File: src/rtl/md_sequencer_pkg.sv
// Shared definitions for the HI/LO multiply/divide sequencer: op codes,
// FSM state encodings and the iteration count.
package md_sequencer_pkg;

   localparam int MD_OP_LEN = 4;
   localparam int MD_ITERS  = 32;

   typedef enum logic [MD_OP_LEN-1:0] {
      MD_OP_NONE  = 4'd0,
      MD_OP_MULT  = 4'd1,
      MD_OP_MULTU = 4'd2,
      MD_OP_DIV   = 4'd3,
      MD_OP_DIVU  = 4'd4,
      MD_OP_MTHI  = 4'd5,
      MD_OP_MTLO  = 4'd6,
      MD_OP_MFHI  = 4'd7,
      MD_OP_MFLO  = 4'd8
   } md_op_e;

   typedef enum logic [1:0] {
      MD_ST_IDLE = 2'd0,
      MD_ST_MUL  = 2'd1,
      MD_ST_DIV  = 2'd2,
      MD_ST_FIX  = 2'd3
   } md_state_e;

endpackage

File: src/rtl/md_sequencer_iter_step.sv
// One radix-2 step of the iterative multiplier / restoring divider.
// Multiply: acc = {partial product, remaining multiplier bits}.
// Divide:   acc = {remainder, quotient / remaining dividend bits}.
module md_iter_step
   import md_sequencer_pkg::*;
#(
   parameter int WIDTH = 32
) (
   input  logic                 mode_div,
   input  logic [2*WIDTH-1:0]   acc,
   input  logic [WIDTH-1:0]     operand,
   output logic [2*WIDTH-1:0]   acc_next
);

   logic [WIDTH:0]   sum;
   logic [WIDTH:0]   trial_rem;
   logic [WIDTH-1:0] diff;

   // Single shift-add (multiply) or shift-subtract (divide) step
   always_comb begin
      sum       = {1'b0, acc[2*WIDTH-1:WIDTH]} + {1'b0, operand};
      trial_rem = acc[2*WIDTH-1:WIDTH-1];
      // The shifted remainder is below 2*divisor, so the difference fits in WIDTH bits
      diff      = acc[2*WIDTH-2:WIDTH-1] - operand;
      acc_next  = acc;
      if (mode_div) begin
         if (trial_rem >= {1'b0, operand})
            acc_next = {diff, acc[WIDTH-2:0], 1'b1};
         else
            acc_next = {acc[2*WIDTH-2:0], 1'b0};
      end else begin
         if (acc[0])
            acc_next = {sum, acc[WIDTH-1:1]};
         else
            acc_next = {1'b0, acc[2*WIDTH-1:1]};
      end
   end

endmodule

File: src/rtl/md_sequencer.sv
// HI/LO unit controller: accepts one HI/LO op at a time, runs a 32-step
// multiply/divide, applies sign fix-up and commits HI/LO.
module md_sequencer
   import md_sequencer_pkg::*;
#(
   parameter int WIDTH = 32
) (
   input  logic                 clk,
   input  logic                 reset,
   input  logic                 op_valid,
   input  logic [MD_OP_LEN-1:0] op,
   input  logic [WIDTH-1:0]     src0,
   input  logic [WIDTH-1:0]     src1,
   input  logic                 flush,
   output logic                 op_ready,
   output logic                 stall,
   output logic [WIDTH-1:0]     rd_data,
   output logic [WIDTH-1:0]     hi,
   output logic [WIDTH-1:0]     lo
);

   md_state_e            state, state_next;
   md_op_e               op_e;
   logic [5:0]           cnt;
   logic [2*WIDTH-1:0]   acc, acc_next, prod;
   logic [WIDTH-1:0]     operand, fix_hi, fix_lo;
   logic                 is_div, neg_res, rem_neg, div_zero;
   logic                 accept, start_mul, start_div, is_signed, commit;

   // Magnitude of a possibly signed operand; the most negative value maps to itself
   function automatic logic [WIDTH-1:0] mag(input logic [WIDTH-1:0] v, input logic sgn);
      return (sgn && v[WIDTH-1]) ? (~v + 1'b1) : v;
   endfunction

   assign op_e      = md_op_e'(op);
   assign op_ready  = (state == MD_ST_IDLE) && !flush;
   assign stall     = op_valid && !op_ready;
   assign accept    = op_valid && op_ready;
   assign start_mul = accept && (op_e == MD_OP_MULT || op_e == MD_OP_MULTU);
   assign start_div = accept && (op_e == MD_OP_DIV  || op_e == MD_OP_DIVU);
   assign is_signed = (op_e == MD_OP_MULT) || (op_e == MD_OP_DIV);
   assign commit    = (state == MD_ST_FIX) && !flush;

   md_iter_step #(.WIDTH(WIDTH)) u_step (
      .mode_div (state == MD_ST_DIV),
      .acc      (acc),
      .operand  (operand),
      .acc_next (acc_next)
   );

   // FSM state register
   always_ff @(posedge clk or posedge reset) begin
      if (reset) state <= MD_ST_IDLE;
      else       state <= state_next;
   end

   // Next-state logic; flush always returns to IDLE
   always_comb begin
      state_next = state;
      if (flush) begin
         state_next = MD_ST_IDLE;
      end else begin
         unique case (state)
            MD_ST_IDLE: if (start_mul) state_next = MD_ST_MUL;
                        else if (start_div) state_next = MD_ST_DIV;
            MD_ST_MUL,
            MD_ST_DIV:  if (cnt == 6'(MD_ITERS - 1)) state_next = MD_ST_FIX;
            MD_ST_FIX:  state_next = MD_ST_IDLE;
            default:    state_next = MD_ST_IDLE;
         endcase
      end
   end

   // Sign fix-up of the raw magnitude result; divide-by-zero yields zero
   always_comb begin
      prod   = neg_res ? -acc : acc;
      fix_hi = '0;
      fix_lo = '0;
      if (!is_div) begin
         fix_hi = prod[2*WIDTH-1:WIDTH];
         fix_lo = prod[WIDTH-1:0];
      end else if (!div_zero) begin
         fix_lo = neg_res ? -acc[WIDTH-1:0] : acc[WIDTH-1:0];
         fix_hi = rem_neg ? -acc[2*WIDTH-1:WIDTH] : acc[2*WIDTH-1:WIDTH];
      end
   end

   // Move-from reads HI/LO directly; zero unless the read is accepted
   always_comb begin
      rd_data = '0;
      if (accept && op_e == MD_OP_MFHI) rd_data = hi;
      if (accept && op_e == MD_OP_MFLO) rd_data = lo;
   end

   // Operand latches, iteration datapath and HI/LO registers
   always_ff @(posedge clk or posedge reset) begin
      if (reset) begin
         cnt      <= '0;
         acc      <= '0;
         operand  <= '0;
         is_div   <= 1'b0;
         neg_res  <= 1'b0;
         rem_neg  <= 1'b0;
         div_zero <= 1'b0;
         hi       <= '0;
         lo       <= '0;
      end else if (accept) begin
         if (op_e == MD_OP_MTHI) hi <= src0;
         if (op_e == MD_OP_MTLO) lo <= src0;
         if (start_mul || start_div) begin
            cnt      <= '0;
            is_div   <= start_div;
            neg_res  <= is_signed && (src0[WIDTH-1] ^ src1[WIDTH-1]);
            rem_neg  <= is_signed && src0[WIDTH-1];
            div_zero <= (src1 == '0);
            // Multiply keeps the multiplier in acc; divide keeps the dividend there
            acc      <= {{WIDTH{1'b0}}, start_div ? mag(src0, is_signed) : mag(src1, is_signed)};
            operand  <= start_div ? mag(src1, is_signed) : mag(src0, is_signed);
         end
      end else if (state == MD_ST_MUL || state == MD_ST_DIV) begin
         acc <= acc_next;
         cnt <= cnt + 6'd1;
      end else if (commit) begin
         hi <= fix_hi;
         lo <= fix_lo;
      end
   end

endmodule

File: config.mk
export PLATFORM = ihp-sg13g2
export DESIGN_NAME = md_sequencer
export DESIGN_NICKNAME = d
export VERILOG_FILES = /design/src/rtl/md_sequencer_pkg.sv /design/src/rtl/md_sequencer_iter_step.sv /design/src/rtl/md_sequencer.sv
export SDC_FILE = /design/constraint.sdc
export NUM_CORES = 1
export LEC_CHECK = 0
export ABC_AREA = 0
export BUFFER_PORTS_ARGS = -buffer_cell sg13g2_buf_2
export CAP_MARGIN = 15
export CORE_MARGIN = 35
export CORE_UTILIZATION = 65
export DETAILED_ROUTE_END_ITERATION = 7
export PLACE_DENSITY = 0.87
export SYNTH_ARGS = -nofsm -noshare
export SYNTH_HDL_FRONTEND = slang
export SYNTH_SLANG_ARGS = --single-unit
File: constraint.sdc
create_clock -name clk -period 6.56 [get_ports clk]
set_input_delay 0.656 -clock clk [delete_from_list [all_inputs] [get_ports clk]]
set_output_delay 0.656 -clock clk [all_outputs]
set_load 0.05 [all_outputs]
File: ihp-sg13g2_excerpts/config.mk
# From ihp-sg13g2/config.mk (excerpt)
# The design's config.mk overrides what is set with ?=.
export DONT_USE_CELLS += \
sg13g2_lgcp_1 \
sg13g2_sighold \
sg13g2_slgcp_1 \
sg13g2_dfrbp_2
export IO_PLACER_V ?= Metal2
export IO_PLACER_H ?= Metal3
export MIN_ROUTING_LAYER    ?= Metal2
export MAX_ROUTING_LAYER    ?= Metal5
File: ihp-sg13g2_excerpts/tech.lef
# From ihp-sg13g2/lef/sg13g2_tech.lef (excerpt)
LAYER Metal2
  TYPE ROUTING ;
  DIRECTION VERTICAL ;
  PITCH 0.48 ;
  WIDTH 0.20 ;
END Metal2
LAYER Metal3
  TYPE ROUTING ;
  DIRECTION HORIZONTAL ;
  PITCH 0.42 ;
  WIDTH 0.20 ;
END Metal3
LAYER Metal4
  TYPE ROUTING ;
  DIRECTION VERTICAL ;
  PITCH 0.48 ;
  WIDTH 0.20 ;
END Metal4
LAYER Metal5
  TYPE ROUTING ;
  DIRECTION HORIZONTAL ;
  PITCH 0.42 ;
  WIDTH 0.20 ;
END Metal5
# From ihp-sg13g2/lef/sg13g2_stdcell.lef (excerpt)
SITE CoreSite
  CLASS CORE ;
  SIZE 0.48 BY 3.78 ;
END CoreSite
File: ihp-sg13g2_excerpts/setRC.tcl
# From ihp-sg13g2/setRC.tcl (excerpt)
# kohm/um and pF/um, for estimates until the routed wires are extracted.
set_layer_rc -layer Metal2 -resistance 2.53519E-03 -capacitance 1.69121E-04
set_layer_rc -layer Metal3 -resistance 1.54329E-03 -capacitance 1.82832E-04
set_layer_rc -layer Metal4 -resistance 6.31424E-04 -capacitance 1.66454E-04
set_layer_rc -layer Metal5 -resistance 6.84051E-04 -capacitance 8.57431E-05
set_wire_rc -signal -resistance 2.07259E-03 -capacitance 1.73072E-04
set_wire_rc -clock -resistance 2.48603E-03 -capacitance 1.44812E-04
File: ihp-sg13g2_excerpts/cells.lib
/* An excerpt, not the whole library; the values are those that the flow read. Cells: for some kinds
   of gate, the type with the most total area after synthesis (run 1). Some cells of the worst setup
   path after synthesis (run 1) are included. Delay tables are given for some arcs of that path, cut
   to the rows and columns near its slews and loads. Of an arc's conditions, only those that set its
   delay on the path are kept. Further tables are examples, with their first few index points only.
   Other cells, attributes and tables are omitted. */
/* ihp-sg13g2/lib/sg13g2_stdcell_typ_1p20V_25C.lib */
library (sg13g2_stdcell_typ_1p20V_25C) {
  delay_model : table_lookup;
  capacitive_load_unit (1,pf);
  leakage_power_unit : "1pW";
  time_unit : "1ns";
  voltage_unit : "1V";
  nom_temperature : 25;
  nom_voltage : 1.2;
  operating_conditions (sg13g2_stdcell_typ_1p20V_25C) {
    process : 1;
    temperature : 25;
    voltage : 1.2;
  }
  power_lut_template (POWER_7x7ds1) {
    variable_1 : input_transition_time;
    variable_2 : total_output_net_capacitance;
  }
  lu_table_template (TIMING_DELAY_7x7ds1) {
    variable_1 : input_net_transition;
    variable_2 : total_output_net_capacitance;
  }
  power_lut_template (passive_POWER_7x1ds1) {
    variable_1 : input_transition_time;
  }
  cell (sg13g2_a22oi_1) {
    area : 10.8486;
    pin (Y) {
      direction : "output";
      function : "!((A1*A2)+(B1*B2))";
      timing () {
        related_pin : "A2";
        timing_sense : negative_unate;
        timing_type : combinational;
        when : "(A1 * B1)";
        cell_fall (TIMING_DELAY_7x7ds1) {
          index_1 ("0.0186, 0.0966, 0.174, 0.3294");
          index_2 ("0.001, 0.0234");
          values ( \
            "0.0483823, 0.143352", \
            "0.0785711, 0.180684", \
            "0.0991092, 0.213344", \
            "0.128457, 0.267354" \
          );
        }
      }
    }
    pin (A1) {
      direction : "input";
      capacitance : 0.00310361;
    }
    pin (A2) {
      direction : "input";
      capacitance : 0.00309569;
    }
    pin (B1) {
      direction : "input";
      capacitance : 0.00303787;
    }
    pin (B2) {
      direction : "input";
      capacitance : 0.00301539;
    }
  }
  cell (sg13g2_buf_1) {
    area : 7.2576;
    cell_leakage_power : 110.317;
    pin (X) {
      direction : "output";
      function : "A";
      timing () {
        related_pin : "A";
        timing_sense : positive_unate;
        timing_type : combinational;
        cell_rise (TIMING_DELAY_7x7ds1) {
          index_1 ("0.0186, 0.0966");
          index_2 ("0.001, 0.0234, 0.039");
          values ( \
            "0.0497009, 0.115315, 0.158891", \
            "0.0829743, 0.149228, 0.192875" \
          );
        }
        cell_fall (TIMING_DELAY_7x7ds1) {
          index_1 ("0.0186, 0.0966, 0.174");
          index_2 ("0.001, 0.0234, 0.039");
          values ( \
            "0.0526983, 0.107891, 0.142774", \
            "0.0854813, 0.142136, 0.177085", \
            "0.105421, 0.163464, 0.198522" \
          );
        }
      }
    }
    pin (A) {
      direction : "input";
      capacitance : 0.00226339;
    }
  }
  cell (sg13g2_dfrbpq_1) {
    area : 48.9888;
    cell_leakage_power : 510.516;
    pin (Q) {
      direction : "output";
      function : "IQ";
    }
    pin (CLK) {
      direction : "input";
      capacitance : 0.00276968;
      internal_power () {
        rise_power (passive_POWER_7x1ds1) {
          index_1 ("0.0186, 0.0966");
          values ( \
            "0.0110468, 0.0106605" \
          );
        }
      }
    }
    pin (D) {
      direction : "input";
      capacitance : 0.00141962;
    }
    pin (RESET_B) {
      direction : "input";
      capacitance : 0.00508666;
    }
    ff (IQ,IQN) {
      clear : "RESET_B'";
      clocked_on : "CLK";
      next_state : "D";
    }
  }
  cell (sg13g2_inv_1) {
    area : 5.4432;
    pin (Y) {
      direction : "output";
      function : "!(A)";
      timing () {
        related_pin : "A";
        timing_sense : negative_unate;
        timing_type : combinational;
        cell_rise (TIMING_DELAY_7x7ds1) {
          index_1 ("0.0186, 0.0966, 0.174");
          index_2 ("0.039, 0.0648");
          values ( \
            "0.128137, 0.199515", \
            "0.172342, 0.243951", \
            "0.211237, 0.285953" \
          );
        }
      }
    }
    pin (A) {
      direction : "input";
      capacitance : 0.00286745;
    }
  }
  cell (sg13g2_nand2_1) {
    area : 7.2576;
    cell_leakage_power : 81.2456;
    pin (Y) {
      direction : "output";
      function : "!(A*B)";
      timing () {
        related_pin : "B";
        timing_sense : negative_unate;
        timing_type : combinational;
        cell_fall (TIMING_DELAY_7x7ds1) {
          index_1 ("0.6408, 1.263");
          index_2 ("0.001, 0.0234");
          values ( \
            "0.116725, 0.327295", \
            "0.151386, 0.445147" \
          );
        }
      }
    }
    pin (A) {
      direction : "input";
      capacitance : 0.00288593;
    }
    pin (B) {
      direction : "input";
      capacitance : 0.00297812;
    }
  }
  cell (sg13g2_nor3_1) {
    area : 9.072;
    pin (Y) {
      direction : "output";
      function : "!(A+B+C)";
      timing () {
        related_pin : "B";
        timing_sense : negative_unate;
        timing_type : combinational;
        cell_rise (TIMING_DELAY_7x7ds1) {
          index_1 ("0.0186, 0.0966, 0.174");
          index_2 ("0.001, 0.0234, 0.039, 0.0648, 0.108");
          values ( \
            "0.0713288, 0.270165, 0.406929, 0.632144, 1.00944", \
            "0.0964829, 0.298894, 0.436026, 0.66196, 1.03993", \
            "0.112423, 0.325133, 0.462346, 0.688677, 1.06671" \
          );
        }
      }
    }
    pin (A) {
      direction : "input";
      capacitance : 0.00301098;
    }
    pin (B) {
      direction : "input";
      capacitance : 0.00302226;
    }
    pin (C) {
      direction : "input";
      capacitance : 0.00289876;
    }
  }
  cell (sg13g2_o21ai_1) {
    area : 9.072;
    cell_leakage_power : 126.64;
    pin (Y) {
      direction : "output";
      function : "!((A1+A2)*B1)";
      internal_power () {
        related_pin : "B1";
        rise_power (POWER_7x7ds1) {
          index_1 ("0.0186, 0.0966, 0.174");
          index_2 ("0.001, 0.0234");
          values ( \
            "0.00172614, 0.00224959", \
            "0.00156982, 0.00200902", \
            "0.00172095, 0.00186158" \
          );
        }
      }
    }
    pin (A1) {
      direction : "input";
      capacitance : 0.00337155;
    }
    pin (A2) {
      direction : "input";
      capacitance : 0.0033406;
    }
    pin (B1) {
      direction : "input";
      capacitance : 0.00320963;
    }
  }
  cell (sg13g2_xnor2_1) {
    area : 14.5152;
    cell_leakage_power : 194.767;
    pin (Y) {
      direction : "output";
      function : "!(A^B)";
    }
    pin (A) {
      direction : "input";
      capacitance : 0.00562179;
    }
    pin (B) {
      direction : "input";
      capacitance : 0.00508831;
    }
  }
}
### The excerpt's cells in the synthesized netlist (run 1)

Cells by type:

| library cell | count | total area (sq um) |
|---|---|---|
| dfrbpq_1 | 172 | 8426.1 |
| o21ai_1 | 312 | 2830.5 |
| xnor2_1 | 143 | 2075.7 |
| buf_1 | 283 | 2053.9 |
| nand2_1 | 262 | 1901.5 |
| a22oi_1 | 143 | 1551.3 |
| nor3_1 | 68 | 616.9 |
| inv_1 | 100 | 544.3 |
| other types (27) | 935 | 9783.2 |
| total | 2418 | 29783.4 |

### Cell delays on the worst setup path before layout (run 1)

OpenSTA, ideal clock, no wires.

| start of the path | value |
|---|---|
| path kind | input port to output port |
| arrival at the input port | 0.6560 ns |

Arcs:

| library cell | timing arc | edge in and out | input slew (ns) | fanout | load capacitance (pF) | cell delay (ns) |
|---|---|---|---|---|---|---|
| buf_1 | A -> X | fall -> fall | 0.0000 | 4 | 0.0117 | 0.0710 |
| nor3_1 | B -> Y | fall -> rise | 0.0451 | 5 | 0.0616 | 0.6143 |
| nand2_1 | B -> Y | rise -> fall | 0.7837 | 1 | 0.0022 | 0.1373 |
| buf_1 | A -> X | fall -> fall | 0.1089 | 9 | 0.0247 | 0.1485 |
| nor3_1 | B -> Y | fall -> rise | 0.0845 | 1 | 0.0023 | 0.1042 |
| buf_1 | A -> X | rise -> rise | 0.0749 | 5 | 0.0132 | 0.1096 |
| buf_1 | A -> X | rise -> rise | 0.0644 | 10 | 0.0315 | 0.1578 |
| a22oi_1 | A2 -> Y | rise -> fall | 0.1364 | 1 | 0.0028 | 0.0979 |
| inv_1 | A -> Y | fall -> rise | 0.0853 | 1 | 0.0500 | 0.1965 |

| at the end point | value |
|---|---|
| arrival time | 2.2932 ns |
| required time | 5.9040 ns |
| path slack | 3.6108 ns |

==> out/summary.md, run 1 <==
Traced cell by cell, the critical path runs through buf_1, nand2b_1, nand2_1, a221oi_1, a21o_1, a221oi_1, o21ai_1, a22oi_1, nor4_2, a221oi_1, nor2_1, buf_1, buf_1, nand3b_1, xor2_1, o21ai_1. Entering global routing, the biggest net connects 17 pins. Global routing used 13.97% of the available tracks. The max-capacitance violation count was 0; the shortest clock period the worst path allows after layout was 3358 ps. At the pin with the least slew margin, the transition time is 931.9 ps. The number of global-route vias before repair was 17,410; the flop and latch count out of synthesis was 172. Setup total negative slack on the finished layout was measured at 0 ps.

The count of cells in the finished layout, fillers not included, comes to 2,541. Setup repair after global routing left no endpoint under its margin. For this configuration, the core starts out at a cell density of 67.08%.

The tools report the number of nets with antenna violations after detailed routing as 0. The most used flip-flop cell after synthesis is dfrbpq_1. Timing would allow up to 0.2978 GHz. The run gives 1 as the max-fanout violation count. The core box area is 44,410 um^2. The count of buffers inserted at the top-level ports is 169, and the total wire length is 90,140 um.

Amount of wire on Metal3 after detailed routing: 39,220 um. STA classifies the critical path endpoint as a flop. The global-route congestion overflow total was 0.

After detailed routing, the wire length on Metal2 is 37,180 um. The first global-routing pass estimated 130,700 um of wire. The tools report the number of clock sinks seen by CTS as 172. Among all cell types in the netlist, the one instantiated most often is o21ai_1.

Final hold violation count: 0. The count of endpoints failing setup in the final report was 0; the power density over the cells was 200.5 nW/um^2. For the worst-skew pair, the clock arrives at the later sink with an insertion delay of 380 ps.

The flow ran to the end, but the final reports show violations. The synthesized design spends more area on one cell type than any other, namely dfrbpq_1. At the worst endpoint, the required time is 6800 ps. Before antenna repair, the detailed router went through 5 iterations. CTS root buffer: buf_8. The min-delay analysis places its worst path in the category reg2reg. The logs give 5 for the depth of the CTS H-tree and 49 for the TritonCTS buffer count. Sequential cells were found to cover 28.29% of the synthesized design area. The final weighted congestion in routability-driven placement is 0.5988, and the maximum fanout along the worst path is 8. The number of warning messages in the yosys log came out at 1. After floorplanning, the core was divided into 55 placement rows.

Dividing the detail-routed wire length by the instance count gives 35.47 um. Detailed placement finished with a half-perimeter wire length of 73,430 um. The checks that failed: fanout limit. The final count of pins violating max slew was 0; the final setup skew was 18.59 ps.

By count the netlist is led by o21ai_1 (312), buf_1 (283), nand2_1 (262). The run gives 0 as the number of instances resized during post-cts repair. The worst setup path is launched from a flop. In the routed design, unresolved DRC markers number 0.

Number of nets in the synthesized netlist: 2,490. Sorting the synthesized cells by area gives the leading types as dfrbpq_1 (28%), o21ai_1 (9.5%), xnor2_1 (7.0%), buf_1 (6.9%), nand2_1 (6.4%). IR analysis of the VDD net gives a maximum drop of 0.003225 V. In this run the mean area of a mapped cell was 12.32 um^2. The DRC violation total after the first TritonRoute iteration was 2,091; the area added between synthesis and finish was 6.883%. In this run the deepest clock path goes through 3 buffers. The startpoint-to-endpoint class of the critical path is reg2reg. Including well taps, the total number of placed cells is 2,480. Routed via count divided by cell count: 7.575.

The die covers 80,700 um^2. The share of Yosys cell area claimed by the top area cell type is 28.29%. Count of buffers added by post-CTS timing repair for setup: 0. TritonCTS built the clock tree.

The logs give 983.4 nW for the static leakage power and 29,790 um^2 for the summed instance area of the synthesized netlist. Data arrives at the worst endpoint at 3590 ps. Total via count after detailed routing: 19,250. The share of the clock period used by the worst path was 51.19%. In the final design database the tool counted 2,603 nets. The die is 284.1 um tall. In this run the tightest slew margin relative to its limit is 62.84%.

Fraction of layout instances using a drive strength above 1: 9.445%. The register clock-pin slew on the reported worst setup and hold paths came out at 30 ps. The count of fill cells added during filler insertion is 2,115.

The floorplan step set the die width to 284.1 um. The number of hold buffers added after cts is 0, and the amount of wire on Metal4 after detailed routing is 12,570 um. The gate count after technology mapping was 2,418; the longest individual stage delay on the worst path was 410 ps. The logs give 0 for the number of well-tap cells placed and 0 for the number of antenna violations at the first check in global routing. The count of inserted antenna diode cells was 0; the number of distinct library cells after synthesis was 35.

The slowest stage of the critical path belongs to the cell a221oi_1. Pin placement for this block handled 170 I/O pins.
-- cell type report --
type,count,area (um^2),area share (%)
multi-input cells,1792,17970,56.45
flip-flops and latches,172,8426,26.46
repair buffers,414,3311,10.40
clock buffers,49,1504,4.724
inverters,102,558.8,1.755
clock inverters,12,65.32,0.2052
-- per-layer routing --
metal | track usage, % | share of wire [%] | up-vias
Metal1 | - | - | 8567
Metal2 | 32.07 | 41 | 8946
Metal3 | 22.25 | 44 | 1633
Metal4 | 2.713 | 14 | 103
Metal5 | 0.06780 | 1.3 | -
-- kinds of logic (layout without fill, tap and decap cells) --
group / count (synthesis) / count (layout) / synth area share (%)
compound gates: 726 / 726 / 24.20
flops: 172 / 172 / 28.29
mux: 27 / 27 / 1.645
buf+inv: 454 / 577 / 11.38
xor+xnor: 208 / 208 / 10.14
simple gates: 831 / 831 / 24.35
-- worst max-delay path, delay by kind of cell, from the launching register on --
kind                      cells  cell delay [ps]
AOI/OAI and AO/OA             7             1410
xor gates and xnor gates      1              120
buffers and inverters         3              630
DFF                           1              190
and+or+nand+nor               5              880
-- cell usage in the layout, fill, tap and decap left out, types with 12 or more instances in the layout --
cell type | Yosys | layout
a21o_1 | 29 | 29
a21oi_1 | 194 | 194
a221oi_1 | 48 | 48
a22oi_1 | 143 | 143
and2_1 | 35 | 35
and3_1 | 12 | 12
buf_1 | 283 | 245
buf_16 | 0 | 16
buf_2 | 48 | 169
buf_8 | 4 | 33
dfrbpq_1 | 172 | 172
inv_1 | 100 | 112
mux2_1 | 27 | 27
nand2_1 | 262 | 262
nand2b_1 | 53 | 53
nand3_1 | 53 | 53
nand3b_1 | 26 | 26
nand4_1 | 22 | 22
nor2_1 | 173 | 173
nor2b_1 | 35 | 35
nor3_1 | 68 | 68
nor4_1 | 17 | 17
o21ai_1 | 312 | 312
or2_1 | 29 | 29
or3_1 | 14 | 14
xnor2_1 | 143 | 143
xor2_1 | 65 | 65
-- where the power goes --
| group | total [W] | switching, W | internal [W] |
|---|---|---|---|
| Clock | 0.00113 | 0.000398 | 0.000730 |
| Sequential | 0.00236 | 0.000393 | 0.00197 |
| Combinational | 0.00289 | 0.00190 | 0.000992 |
| Total | 0.00638 | 0.00269 | 0.00369 |
-- through the flow --
stage | hold WS (ps) | total power (W) | utilization [%] | area [um^2] | setup WS, ps
finish | 293.8 | 0.006384 | 71.70 | 31840 | 3202
global route | 316.5 | 0.006634 | 71.70 | 31840 | 3041
CTS | 294.9 | 0.006258 | 71.70 | 31840 | 3323
detailed placement | 287.4 | 0.005133 | 68.16 | 30270 | 3321
global placement | 283.4 | 0.005030 | 68.16 | 30270 | 3481
floorplan | 269.8 | 0.004446 | - | 29790 | 2773
-- state kept, by name, indices dropped and copies added, names as in the netlist --
register and count:
operand 32, rem_neg 1, neg_res 1, lo 32, is_div 1, cnt 6
div_zero 1, state 2, hi 32, acc 64
-- worst paths after layout --
kind                            start      end  slack, ps  depth (start not counted)
min in group asynchronous       reset   cnt[3]        820                          3
max in group asynchronous       reset   hi[26]       4600                          7
min                            lo[24]   lo[24]        290                          2
max                        operand[3]  acc[43]       3200                         16
min reg2reg                    lo[24]   lo[24]        290                          2
max reg2reg                operand[3]  acc[43]       3200                         16
(Power assumes the default switching activity.)
==> inputs of run 2 (changes only) <==
Settings changed: CORE_UTILIZATION 65 to 56, PLACE_DENSITY 0.87 to 0.79.
Clock period 6.56 ns to 2.8 ns, I/O delays scaled along.
==> out/summary.md, run 2 (synthesis results as in run 1) <==
The flow ran to the end, but the final reports show violations. The checks that failed: fanout limit. The remaining max-slew budget at the tightest pin was 68.31%. The first routing iteration left 2,120 violations. The critical path starts at operand[2]. Startpoint-to-endpoint class of the critical path: reg2reg.

The detailed-routing iteration count for the pre-antenna-repair pass is 5. In this run the horizontal extent of the chip is 300.6 um. Dividing the final minimum period by the clock period gives 95.45%. The flip-flop count of the largest register after layout was 64.

At the end of the flow, the number of nets in the layout was 2,649. After clock tree synthesis, the clock-pin slew on the worst setup and hold paths is 30 ps. The wire length per cell is 34.85 um. The H-tree was split into 5 levels. acc holds more flip-flops than any other register. The repair_antennas step left the layout with diodes totalling 0. The final weighted congestion in routability-driven placement was 0.5792. Walking the worst path, the cells encountered are inv_1, a221oi_1, a221oi_1, a21o_1, a221oi_1, o21ai_1, a22oi_1, nor4_2, a221oi_1, nor2_1, buf_2, buf_2, nand3b_1, xnor2_1, o21ai_1. Summed over all cells, the static leakage comes to 1434 nW.

The worst hold path startpoint is flush. In this run the worst hold path is classified as in2reg. For the clock latency at the later pin of the worst-skew pair, the log shows 380 ps. For the worst setup path, the data arrival time is 2910 ps. In the final layout, the share of cells above drive strength 1 is 9.896%. The tools report the TritonCTS buffer count as 49.

After detailed routing, the total wire length is 90,150 um. Slew of the pin with the lowest slew margin: 794.6 ps. The final hold violation count is 0. The cell that appears most often on the critical path is a221oi_1. Global routing used 12.56% of the available tracks.

Across the routed clock network, the largest skew measured is 11.43 ps. The logs give 105.1 ps for the pre-CTS worst setup slack and 3 for the buffer levels on the longest clock path. The number of DRC violations after detailed routing was 0. Static timing analysis puts the maximum clock frequency at 0.3742 GHz. The maximum fanout along the worst path is 7, and the number of nets with antenna violations after detailed routing is 0.

The tools report the CTS root buffer as buf_8. After legalization and detailed placement, the total HPWL measured 73,670 um. The count of endpoints failing setup in the final report is 0.

The critical-path cell with the highest stage delay is a221oi_1. Total die area: 90,380 um^2. Setup repair after global routing left no endpoint under its margin.

For the final count of pins violating max slew, the log shows 0. In this run the critical register-to-register path is launched from operand[2]. The most common library cell in the layout ignoring fill and taps was o21ai_1. The worst setup path is captured at a flop. The die is 300.6 um tall.

The worst setup path is launched from a flop. Dividing the detail-routed via count by the number of cells gives 7.294. TritonCTS built the clock tree.

Entering global routing, the biggest net connects 17 pins. For the number of clock sinks seen by CTS, the log shows 172. The run gives 0 as the number of antenna violations at the first check in global routing.

The required arrival time at the worst endpoint is 3040 ps, and the count of fill cells added during filler insertion is 2,801. The number of global-route vias before repair was 17,350. The number of buffers and inverters on the critical path is 3.

Setup total negative slack on the finished layout was measured at 0 ps. In this run the tool buffered the top-level ports with 169 buffer cells. During tapcell insertion the tool placed 0 well taps. The total I/O pin count was 170; the total via count after detailed routing was 18,870.

The tool flagged a number of max-cap violations equal to 0. The top cell types in the final layout, fill and taps aside, are o21ai_1 (312), buf_1 (278), nand2_1 (262). The final design utilization is 61.66%. Worst hold slack: 45.73 ps. The initial utilization of the core area, before any placement, comes to 57.01%.

The cell family contributing the most delay on the critical path is compound AO/OA/AOI/OAI gates. The tools report the global-route congestion overflow total as 0. The core region is 52,250 um^2. The shortest clock period the worst path allows after layout was 2673 ps; the maximum resistive drop on vdd was 0.01870 V. The logs give 127.4 ps for the final setup slack of the worst path and 130,700 um for the first-pass GRT wire length.

Power spread over the standard cell area amounts to 464.0 nW/um^2. The max-fanout violation count was 1. The longest individual stage delay on the worst path is 360 ps.

The area growth from synthesis to layout is 8.168%. The floorplan has 60 rows.
run 2: changes by cell type in the layout (fill, tap and decap cells not counted), sizes merged:
| cell | before | now |
|---|---|---|
| buf | 463 | 509 |
run 2: timing repair:
action	CTS	global route
resized for setup	0	4
endpoints found under the hold margin	0	0
setup endpoints to repair	0	20
hold buffers	0	0
setup buffers	0	10
run 2: worst paths after layout:
check,to,slack (ps),cells past startpoint
worst max-delay path,acc[41],130,15
worst min-delay path,state[0],50,2
worst max register to register,acc[41],130,15
worst min register to register,lo[21],300,2
max in group asynchronous,hi[22],1720,5
min in group asynchronous,acc[1],240,2
run 2: where the power goes:
part           internal (W)  total, W  switching, W
Combinational       0.00242   0.00679       0.00437
Clock               0.00171   0.00262      0.000905
Sequential          0.00461   0.00555      0.000937
run 2: cell type report:
cell class / instances / area, um^2 / area share, %
Multi-Input combinational cell: 1792 / 17980 / 55.79
Timing Repair Buffer: 460 / 3689 / 11.45
Clock buffer: 49 / 1504 / 4.668
Clock inverter: 12 / 65.32 / 0.2027
Sequential cell: 172 / 8426 / 26.15
Inverter: 102 / 562.5 / 1.746
run 2: layer usage:
metal	GRT usage [%]	up-vias	wire length (um)
Metal4	1.795	69	10840
Metal2	29.25	8723	38890
Metal1	-	8662	-
Metal3	20.17	1415	39870
Metal5	0.05323	-	561
run 2: per-stage QoR:
| step | power, W | instances | cell area, um^2 |
|---|---|---|---|
| 6_report | 0.01495 | 2587 | 32220 |
| 5_1_grt | 0.01562 | 2587 | 32220 |
| 4_1_cts | 0.01468 | 2577 | 32140 |
| 3_5_place_dp | 0.01207 | 2516 | 30570 |
| 3_3_place_gp | 0.01186 | 2516 | 30570 |
| 2_1_floorplan | 0.01039 | 2418 | 29790 |
